**src/rtl/hazard_unit_if.sv**
```systemverilog
// Pipeline hazard bus: register numbers, stage qualifiers and the hazard unit's
// forward/stall/flush/status outputs. The slave modport is the hazard unit's view.
interface hazard_unit_if;
  logic [3:0]  RA1_d;
  logic [3:0]  RA2_d;
  logic [3:0]  RA1_e;
  logic [3:0]  RA2_e;
  logic [3:0]  WA3_e;
  logic [3:0]  WA3_m;
  logic [3:0]  WA3_w;
  logic        RegWrite_mp;
  logic        RegWrite_w;
  logic        MemtoReg_ep;
  logic        PCSrc_dp;
  logic        PCSrc_ep;
  logic        PCSrc_mp;
  logic        PCSrc_w;
  logic        branchtakene;
  logic        blwritep;
  logic [1:0]  ForwardA_e;
  logic [1:0]  ForwardB_e;
  logic        Stall_f;
  logic        Stall_d;
  logic        Flush_d;
  logic        Flush_e;
  logic [1:0]  hz_state;
  logic [15:0] stall_cnt;
  logic [15:0] flush_cnt;

  modport master (
    output RA1_d, RA2_d, RA1_e, RA2_e, WA3_e, WA3_m, WA3_w,
    output RegWrite_mp, RegWrite_w, MemtoReg_ep,
    output PCSrc_dp, PCSrc_ep, PCSrc_mp, PCSrc_w, branchtakene, blwritep,
    input  ForwardA_e, ForwardB_e, Stall_f, Stall_d, Flush_d, Flush_e,
    input  hz_state, stall_cnt, flush_cnt
  );

  modport slave (
    input  RA1_d, RA2_d, RA1_e, RA2_e, WA3_e, WA3_m, WA3_w,
    input  RegWrite_mp, RegWrite_w, MemtoReg_ep,
    input  PCSrc_dp, PCSrc_ep, PCSrc_mp, PCSrc_w, branchtakene, blwritep,
    output ForwardA_e, ForwardB_e, Stall_f, Stall_d, Flush_d, Flush_e,
    output hz_state, stall_cnt, flush_cnt
  );
endinterface

```
**src/rtl/hazard_unit.sv**
```systemverilog
// Five-stage pipeline hazard unit: operand forwarding, load-use stall, PC-write flush
// and a status FSM. Define HAZARD_PERF_EN to build the saturating stall/flush counters.
module hazard_unit (
  input  logic         clk,
  input  logic         reset,
  hazard_unit_if.slave bus
);

  typedef enum logic [1:0] {
    RUN     = 2'b00,
    LDSTALL = 2'b01,
    PCWAIT  = 2'b10,
    BRFLUSH = 2'b11
  } hz_state_t;

  logic      r_bl_m;
  logic      r_bl_w;
  hz_state_t r_state;

  logic w_ldstall;
  logic w_pc_pend;
  logic w_stall_f;
  logic w_stall_d;
  logic w_flush_d;
  logic w_flush_e;

  // One identical forwarding selector per Execute source operand.
  generate
    for (genvar gi = 0; gi < 2; gi++) begin : g_fwd
      logic [3:0] w_ra;
      logic [1:0] w_sel;

      assign w_ra = (gi == 0) ? bus.RA1_e : bus.RA2_e;

      always_comb begin
        w_sel = 2'b00;
        if (w_ra == 4'd15) begin
          w_sel = 2'b00;
        end else if (r_bl_m && (w_ra == 4'd14)) begin
          w_sel = 2'b11;
        end else if (bus.RegWrite_mp && (w_ra == bus.WA3_m)) begin
          w_sel = 2'b10;
        end else if ((bus.RegWrite_w || (r_bl_w && (w_ra == 4'd14))) &&
                     (w_ra == bus.WA3_w)) begin
          w_sel = 2'b01;
        end
      end
    end
  endgenerate

  assign bus.ForwardA_e = g_fwd[0].w_sel;
  assign bus.ForwardB_e = g_fwd[1].w_sel;

  assign w_ldstall = bus.MemtoReg_ep && (bus.WA3_e != 4'd15) &&
                     ((bus.RA1_d == bus.WA3_e) || (bus.RA2_d == bus.WA3_e));
  assign w_pc_pend = bus.PCSrc_dp || bus.PCSrc_ep || bus.PCSrc_mp;

  assign w_stall_f = w_ldstall || w_pc_pend;
  assign w_stall_d = w_ldstall;
  assign w_flush_d = w_pc_pend || bus.PCSrc_w || bus.branchtakene;
  assign w_flush_e = w_ldstall || bus.branchtakene;

  assign bus.Stall_f  = w_stall_f;
  assign bus.Stall_d  = w_stall_d;
  assign bus.Flush_d  = w_flush_d;
  assign bus.Flush_e  = w_flush_e;
  assign bus.hz_state = r_state;

  // A flushed Execute stage must not carry its link write into Memory.
  always_ff @(posedge clk or posedge reset) begin
    if (reset) begin
      r_bl_m  <= 1'b0;
      r_bl_w  <= 1'b0;
      r_state <= RUN;
    end else begin
      r_bl_m <= bus.blwritep && !w_flush_e;
      r_bl_w <= r_bl_m;
      if (bus.branchtakene) begin
        r_state <= BRFLUSH;
      end else if (w_pc_pend) begin
        r_state <= PCWAIT;
      end else if (w_ldstall) begin
        r_state <= LDSTALL;
      end else begin
        r_state <= RUN;
      end
    end
  end

`ifdef HAZARD_PERF_EN
  logic [15:0] r_stall_cnt;
  logic [15:0] r_flush_cnt;

  always_ff @(posedge clk or posedge reset) begin
    if (reset) begin
      r_stall_cnt <= 16'h0000;
      r_flush_cnt <= 16'h0000;
    end else begin
      if (w_stall_d && (r_stall_cnt != 16'hFFFF)) begin
        r_stall_cnt <= r_stall_cnt + 16'd1;
      end
      if (w_flush_e && (r_flush_cnt != 16'hFFFF)) begin
        r_flush_cnt <= r_flush_cnt + 16'd1;
      end
    end
  end

  assign bus.stall_cnt = r_stall_cnt;
  assign bus.flush_cnt = r_flush_cnt;
`else
  assign bus.stall_cnt = 16'h0000;
  assign bus.flush_cnt = 16'h0000;
`endif

endmodule

```
**src/flat_wrapper.sv**
```systemverilog
// flat-port wrapper written by rule: the top's interface ports become plain ports
module hazard_unit_flat 
  (clk, reset, bus_RA1_d, bus_RA2_d, bus_RA1_e, bus_RA2_e, bus_WA3_e, bus_WA3_m, bus_WA3_w, bus_RegWrite_mp, bus_RegWrite_w, bus_MemtoReg_ep, bus_PCSrc_dp, bus_PCSrc_ep, bus_PCSrc_mp, bus_PCSrc_w, bus_branchtakene, bus_blwritep, bus_ForwardA_e, bus_ForwardB_e, bus_Stall_f, bus_Stall_d, bus_Flush_d, bus_Flush_e, bus_hz_state, bus_stall_cnt, bus_flush_cnt);
  hazard_unit_if bus_i ();
  input  logic clk;
  input  logic reset;
  input wire logic [$bits(bus_i.RA1_d)-1:0] bus_RA1_d;
  input wire logic [$bits(bus_i.RA2_d)-1:0] bus_RA2_d;
  input wire logic [$bits(bus_i.RA1_e)-1:0] bus_RA1_e;
  input wire logic [$bits(bus_i.RA2_e)-1:0] bus_RA2_e;
  input wire logic [$bits(bus_i.WA3_e)-1:0] bus_WA3_e;
  input wire logic [$bits(bus_i.WA3_m)-1:0] bus_WA3_m;
  input wire logic [$bits(bus_i.WA3_w)-1:0] bus_WA3_w;
  input wire logic [$bits(bus_i.RegWrite_mp)-1:0] bus_RegWrite_mp;
  input wire logic [$bits(bus_i.RegWrite_w)-1:0] bus_RegWrite_w;
  input wire logic [$bits(bus_i.MemtoReg_ep)-1:0] bus_MemtoReg_ep;
  input wire logic [$bits(bus_i.PCSrc_dp)-1:0] bus_PCSrc_dp;
  input wire logic [$bits(bus_i.PCSrc_ep)-1:0] bus_PCSrc_ep;
  input wire logic [$bits(bus_i.PCSrc_mp)-1:0] bus_PCSrc_mp;
  input wire logic [$bits(bus_i.PCSrc_w)-1:0] bus_PCSrc_w;
  input wire logic [$bits(bus_i.branchtakene)-1:0] bus_branchtakene;
  input wire logic [$bits(bus_i.blwritep)-1:0] bus_blwritep;
  output wire logic [$bits(bus_i.ForwardA_e)-1:0] bus_ForwardA_e;
  output wire logic [$bits(bus_i.ForwardB_e)-1:0] bus_ForwardB_e;
  output wire logic [$bits(bus_i.Stall_f)-1:0] bus_Stall_f;
  output wire logic [$bits(bus_i.Stall_d)-1:0] bus_Stall_d;
  output wire logic [$bits(bus_i.Flush_d)-1:0] bus_Flush_d;
  output wire logic [$bits(bus_i.Flush_e)-1:0] bus_Flush_e;
  output wire logic [$bits(bus_i.hz_state)-1:0] bus_hz_state;
  output wire logic [$bits(bus_i.stall_cnt)-1:0] bus_stall_cnt;
  output wire logic [$bits(bus_i.flush_cnt)-1:0] bus_flush_cnt;
  assign bus_i.RA1_d = bus_RA1_d;
  assign bus_i.RA2_d = bus_RA2_d;
  assign bus_i.RA1_e = bus_RA1_e;
  assign bus_i.RA2_e = bus_RA2_e;
  assign bus_i.WA3_e = bus_WA3_e;
  assign bus_i.WA3_m = bus_WA3_m;
  assign bus_i.WA3_w = bus_WA3_w;
  assign bus_i.RegWrite_mp = bus_RegWrite_mp;
  assign bus_i.RegWrite_w = bus_RegWrite_w;
  assign bus_i.MemtoReg_ep = bus_MemtoReg_ep;
  assign bus_i.PCSrc_dp = bus_PCSrc_dp;
  assign bus_i.PCSrc_ep = bus_PCSrc_ep;
  assign bus_i.PCSrc_mp = bus_PCSrc_mp;
  assign bus_i.PCSrc_w = bus_PCSrc_w;
  assign bus_i.branchtakene = bus_branchtakene;
  assign bus_i.blwritep = bus_blwritep;
  assign bus_ForwardA_e = bus_i.ForwardA_e;
  assign bus_ForwardB_e = bus_i.ForwardB_e;
  assign bus_Stall_f = bus_i.Stall_f;
  assign bus_Stall_d = bus_i.Stall_d;
  assign bus_Flush_d = bus_i.Flush_d;
  assign bus_Flush_e = bus_i.Flush_e;
  assign bus_hz_state = bus_i.hz_state;
  assign bus_stall_cnt = bus_i.stall_cnt;
  assign bus_flush_cnt = bus_i.flush_cnt;
  hazard_unit u_core (.clk(clk), .reset(reset), .bus(bus_i));
endmodule
```
**config.mk**
```make
export PLATFORM = ihp-sg13g2
export DESIGN_NAME = hazard_unit_flat
export DESIGN_NICKNAME = d
export VERILOG_FILES = /design/src/rtl/hazard_unit_if.sv /design/src/rtl/hazard_unit.sv /design/src/flat_wrapper.sv
export SDC_FILE = /design/constraint.sdc
export NUM_CORES = 1
export LEC_CHECK = 0
export BUFFER_PORTS_ARGS = -buffer_cell sg13g2_buf_2
export CELL_PAD_IN_SITES_DETAIL_PLACEMENT = 0
export CELL_PAD_IN_SITES_GLOBAL_PLACEMENT = 2
export CORE_ASPECT_RATIO = 0.8
export CORE_MARGIN = 35
export CORE_UTILIZATION = 18
export DETAILED_ROUTE_END_ITERATION = 8
export HOLD_SLACK_MARGIN = 0.12
export PLACE_DENSITY = 0.9
export SLEW_MARGIN = 40
export SYNTH_ARGS = -nofsm -noshare
export SYNTH_HDL_FRONTEND = slang
export SYNTH_SLANG_ARGS = --single-unit
```
**constraint.sdc**
```tcl
create_clock -name clk -period 1 [get_ports clk]
set_clock_uncertainty 0.2 [all_clocks]
set_input_delay 0.1 -clock clk [delete_from_list [all_inputs] [get_ports clk]]
set_output_delay 0.1 -clock clk [all_outputs]
set_load 0.005 [all_outputs]
```
==> metrics.md <==
| Metric | Value |
|---|---|
| Initial antenna violation count | 0 |
| Die ar. | 23200 sq um |
| Avg Cell Area, Syn | 11.2 sq um |
| I/O pins | 81 |
| Crit. End Element | primary output |
| Final wirelength | 5.22 mm |
| Final Util | 34.8% |
| First-pass DRT Iterations | 3 |
| Post-synth top cells | buf_1, xnor2_1 |
| Leading area contributor after synthesis | buf_1 |
| ANT nets after route | 0 |
| Placed cells | 162 |
| Crit path max-delay cell type | dfrbpq_2 |
| WP data required | 0.70 ns |
| IO Port Bufs | 48 |
| Crit path arrival time | 0.72 ns |
| CTS tree | done |
| Slew HR | 94.3% |
| Worst slew pin tran | 0.144 ns |
| Cell Rows | 18 |
| Failing checks | negative setup slack |
| Synth area leaders | buf_1, xnor2_1, dfrbpq_1 |
| Tot GR Track Use | 2.96% |
| Status | finished with violations |
| Ant. Diodes | 0 |
| Vias in the first global route | 838 |
| Synth warn | 1 |
| Max Transition Viols Final | 0 |
| Final non-filler cell total | 173 |
| Tap Cells | 0 |
| Top FF cell, synth | dfrbpq_1 |
| Final worst slack | -0.0206 ns |
| Max Root-Sink Buffers | 2 |
| Largest net degree at the start of global routing | 7 |
| Critical path fanouts, max | 2 |
| CORE AREA | 6240 sq um |
| Clock Tree Root | buf_4 |
| Die width | 162 microns |
| Slowest cell delay on critical path | 0.19 ns |
| Fmax achieved | 980 MHz |
| Final Critical Period | 1.02 ns |
| Hold buffer count at CTS | 5 |
| Max-fanout violation count | 0 |
| CP Cell Sequence | inv_2 -> nor3_2 -> a22oi_1 -> o21ai_1 -> buf_2 |
| Via Count | 743 |
| Gpl congestion | 0.548 |
| Final Hold Viols | 0 |
| Sequential-to-total area share from yosys stat | 16.2% |
| Clk sinks | 4 |
| Power Density | 298 nW/um^2 |
| Worst vdd ir | 1.26 mV |
| Setup violations, final | 1 |
| First-pass GRT wire length | 6.97 mm |
| Die Span Y | 143 microns |
| Pleak | 272 nW |
| Hold Crit Class | in -> reg |
| Final net count | 214 |
| H-tree levels | 1 |
| Layout cell share with drive strength beyond 1 | 38.2% |
| Number of vias per cell | 4.29 |
| Synthesis-stage register bit count | 4 |
| Grt ovf | 0 |
| Crit-path leading delay family | flip-flops |
| Layout area overhead | 78.9% |
| Fin crit share | 102% |
| Initial Utilization | 19.4% |
| DRC | 0 |
| Initial drt markers | 21 |
| Mapped Area | 1210 sq um |
| Number of max-cap violations | 0 |
| Yosys cell types | 23 |
| CTS buffer count | 3 |
| Setup repair after global routing missed its margin | true |
| CP Class | reg -> out |
| Routed len/inst | 30.2 microns |
| Clock Latency Late Sink | 0.15 ns |
| HPWL after DPL | 4.73 mm |
| Worst Path Buf+Inv | 2 |
| Top-count cell post-synth | buf_1 |
| CP startpoint kind | flop |
| Worst-path clk slew | 0.03 ns |
| Area share of the largest cell type after synthesis | 19.2% |
| Syn Inst Count | 108 |
final cells by class:
class | instances | area [sq um]
Timing Repair Buffer | 63 | 882
Fill cell | 420 | 4070
Sequential cell | 4 | 200
Inverter | 4 | 23.6
Multi-Input combinational cell | 67 | 787
Clock buffer | 3 | 43.5
Tie cell | 32 | 232
report_power, final:
part / internal (W) / switching, W
sequential: 0.000221 / 0.00000338
clock: 0.000109 / 0.0000415
combinational: 0.000167 / 0.000104
total: 0.000496 / 0.000149
stage by stage:
stage	instance area, sq um	power, W	hold slack (ns)	setup TNS, ns	setup slack, ns
after floorplan	1440	0.000335	-0.0413	0	0.134
after global placement	1690	0.000410	0.0427	-0.0827	-0.0393
after detailed placement	1690	0.000411	0.0482	-0.0885	-0.0357
after CTS	1980	0.000605	0.0638	-0.0242	-0.0205
after global routing	2170	0.000691	0.0851	-0.365	-0.0829
final	2170	0.000645	0.0605	-0.0206	-0.0206
what timing repair did:
item                                    4_1_cts  5_1_grt
setup buffers                                 2        1
resized for setup                            14       16
pin swaps                                    17       14
endpoints found under the hold margin         8        1
endpoints found under the setup margin        4        8
metal layers:
metal   GRT usage [%]  up-vias  routed length (microns)
Metal5              0        -                        0
Metal4              0        0                        5
Metal3           4.63        2                     2270
Metal2           7.56      316                     2950
Metal1              -      425                        -
logic make-up after synthesis:
family | synth area share, %
xor gates and xnor gates | 22.8
buffers and inverters | 21.0
and+or+nand+nor | 28.4
other | 0.599
AOI/OAI and AO/OA | 11.1
DFF | 16.2
path summary, 6_finish.rpt:
path | startpoint | endpoint | slack (ns) | depth (start not counted)
worst max register to register | u_core.r_bl_m | u_core.r_bl_w | 0.10 | 1
worst max-delay path | u_core.r_bl_w | bus_ForwardA_e[0] | -0.02 | 5
worst min-delay path | bus_PCSrc_mp | u_core.bus.hz_state[0] | 0.06 | 4
min in group asynchronous | reset | u_core.r_bl_m | 0.38 | 3
max in group asynchronous | reset | u_core.bus.hz_state[0] | 0.20 | 3
worst min register to register | u_core.r_bl_m | u_core.r_bl_w | 0.42 | 1
sequential cells by signal (all words and copies together), names as in the netlist:
name and count:
u_core.r_bl_m 1, u_core.bus.hz_state 2, u_core.r_bl_w 1
layout by cell type, fill, tap and decap left out, types with 2 or more instances in the layout:
cell	n
dfrbpq_2	2
nor2b_1	2
o21ai_1	5
nand2_1	4
nor3_2	2
nor3_1	2
inv_1	3
buf_1	9
tielo	32
or2_1	5
a21o_1	2
a22oi_1	2
nand2b_1	5
a21oi_2	3
xor2_1	4
xnor2_1	15
buf_2	35
and3_2	2
nand4_1	3
dlygate4sd3_1	5
nand3_1	3
buf_16	4
buf_4	3
buf_8	10
dfrbpq_1	2
Power figures use the tool's default switching activity.
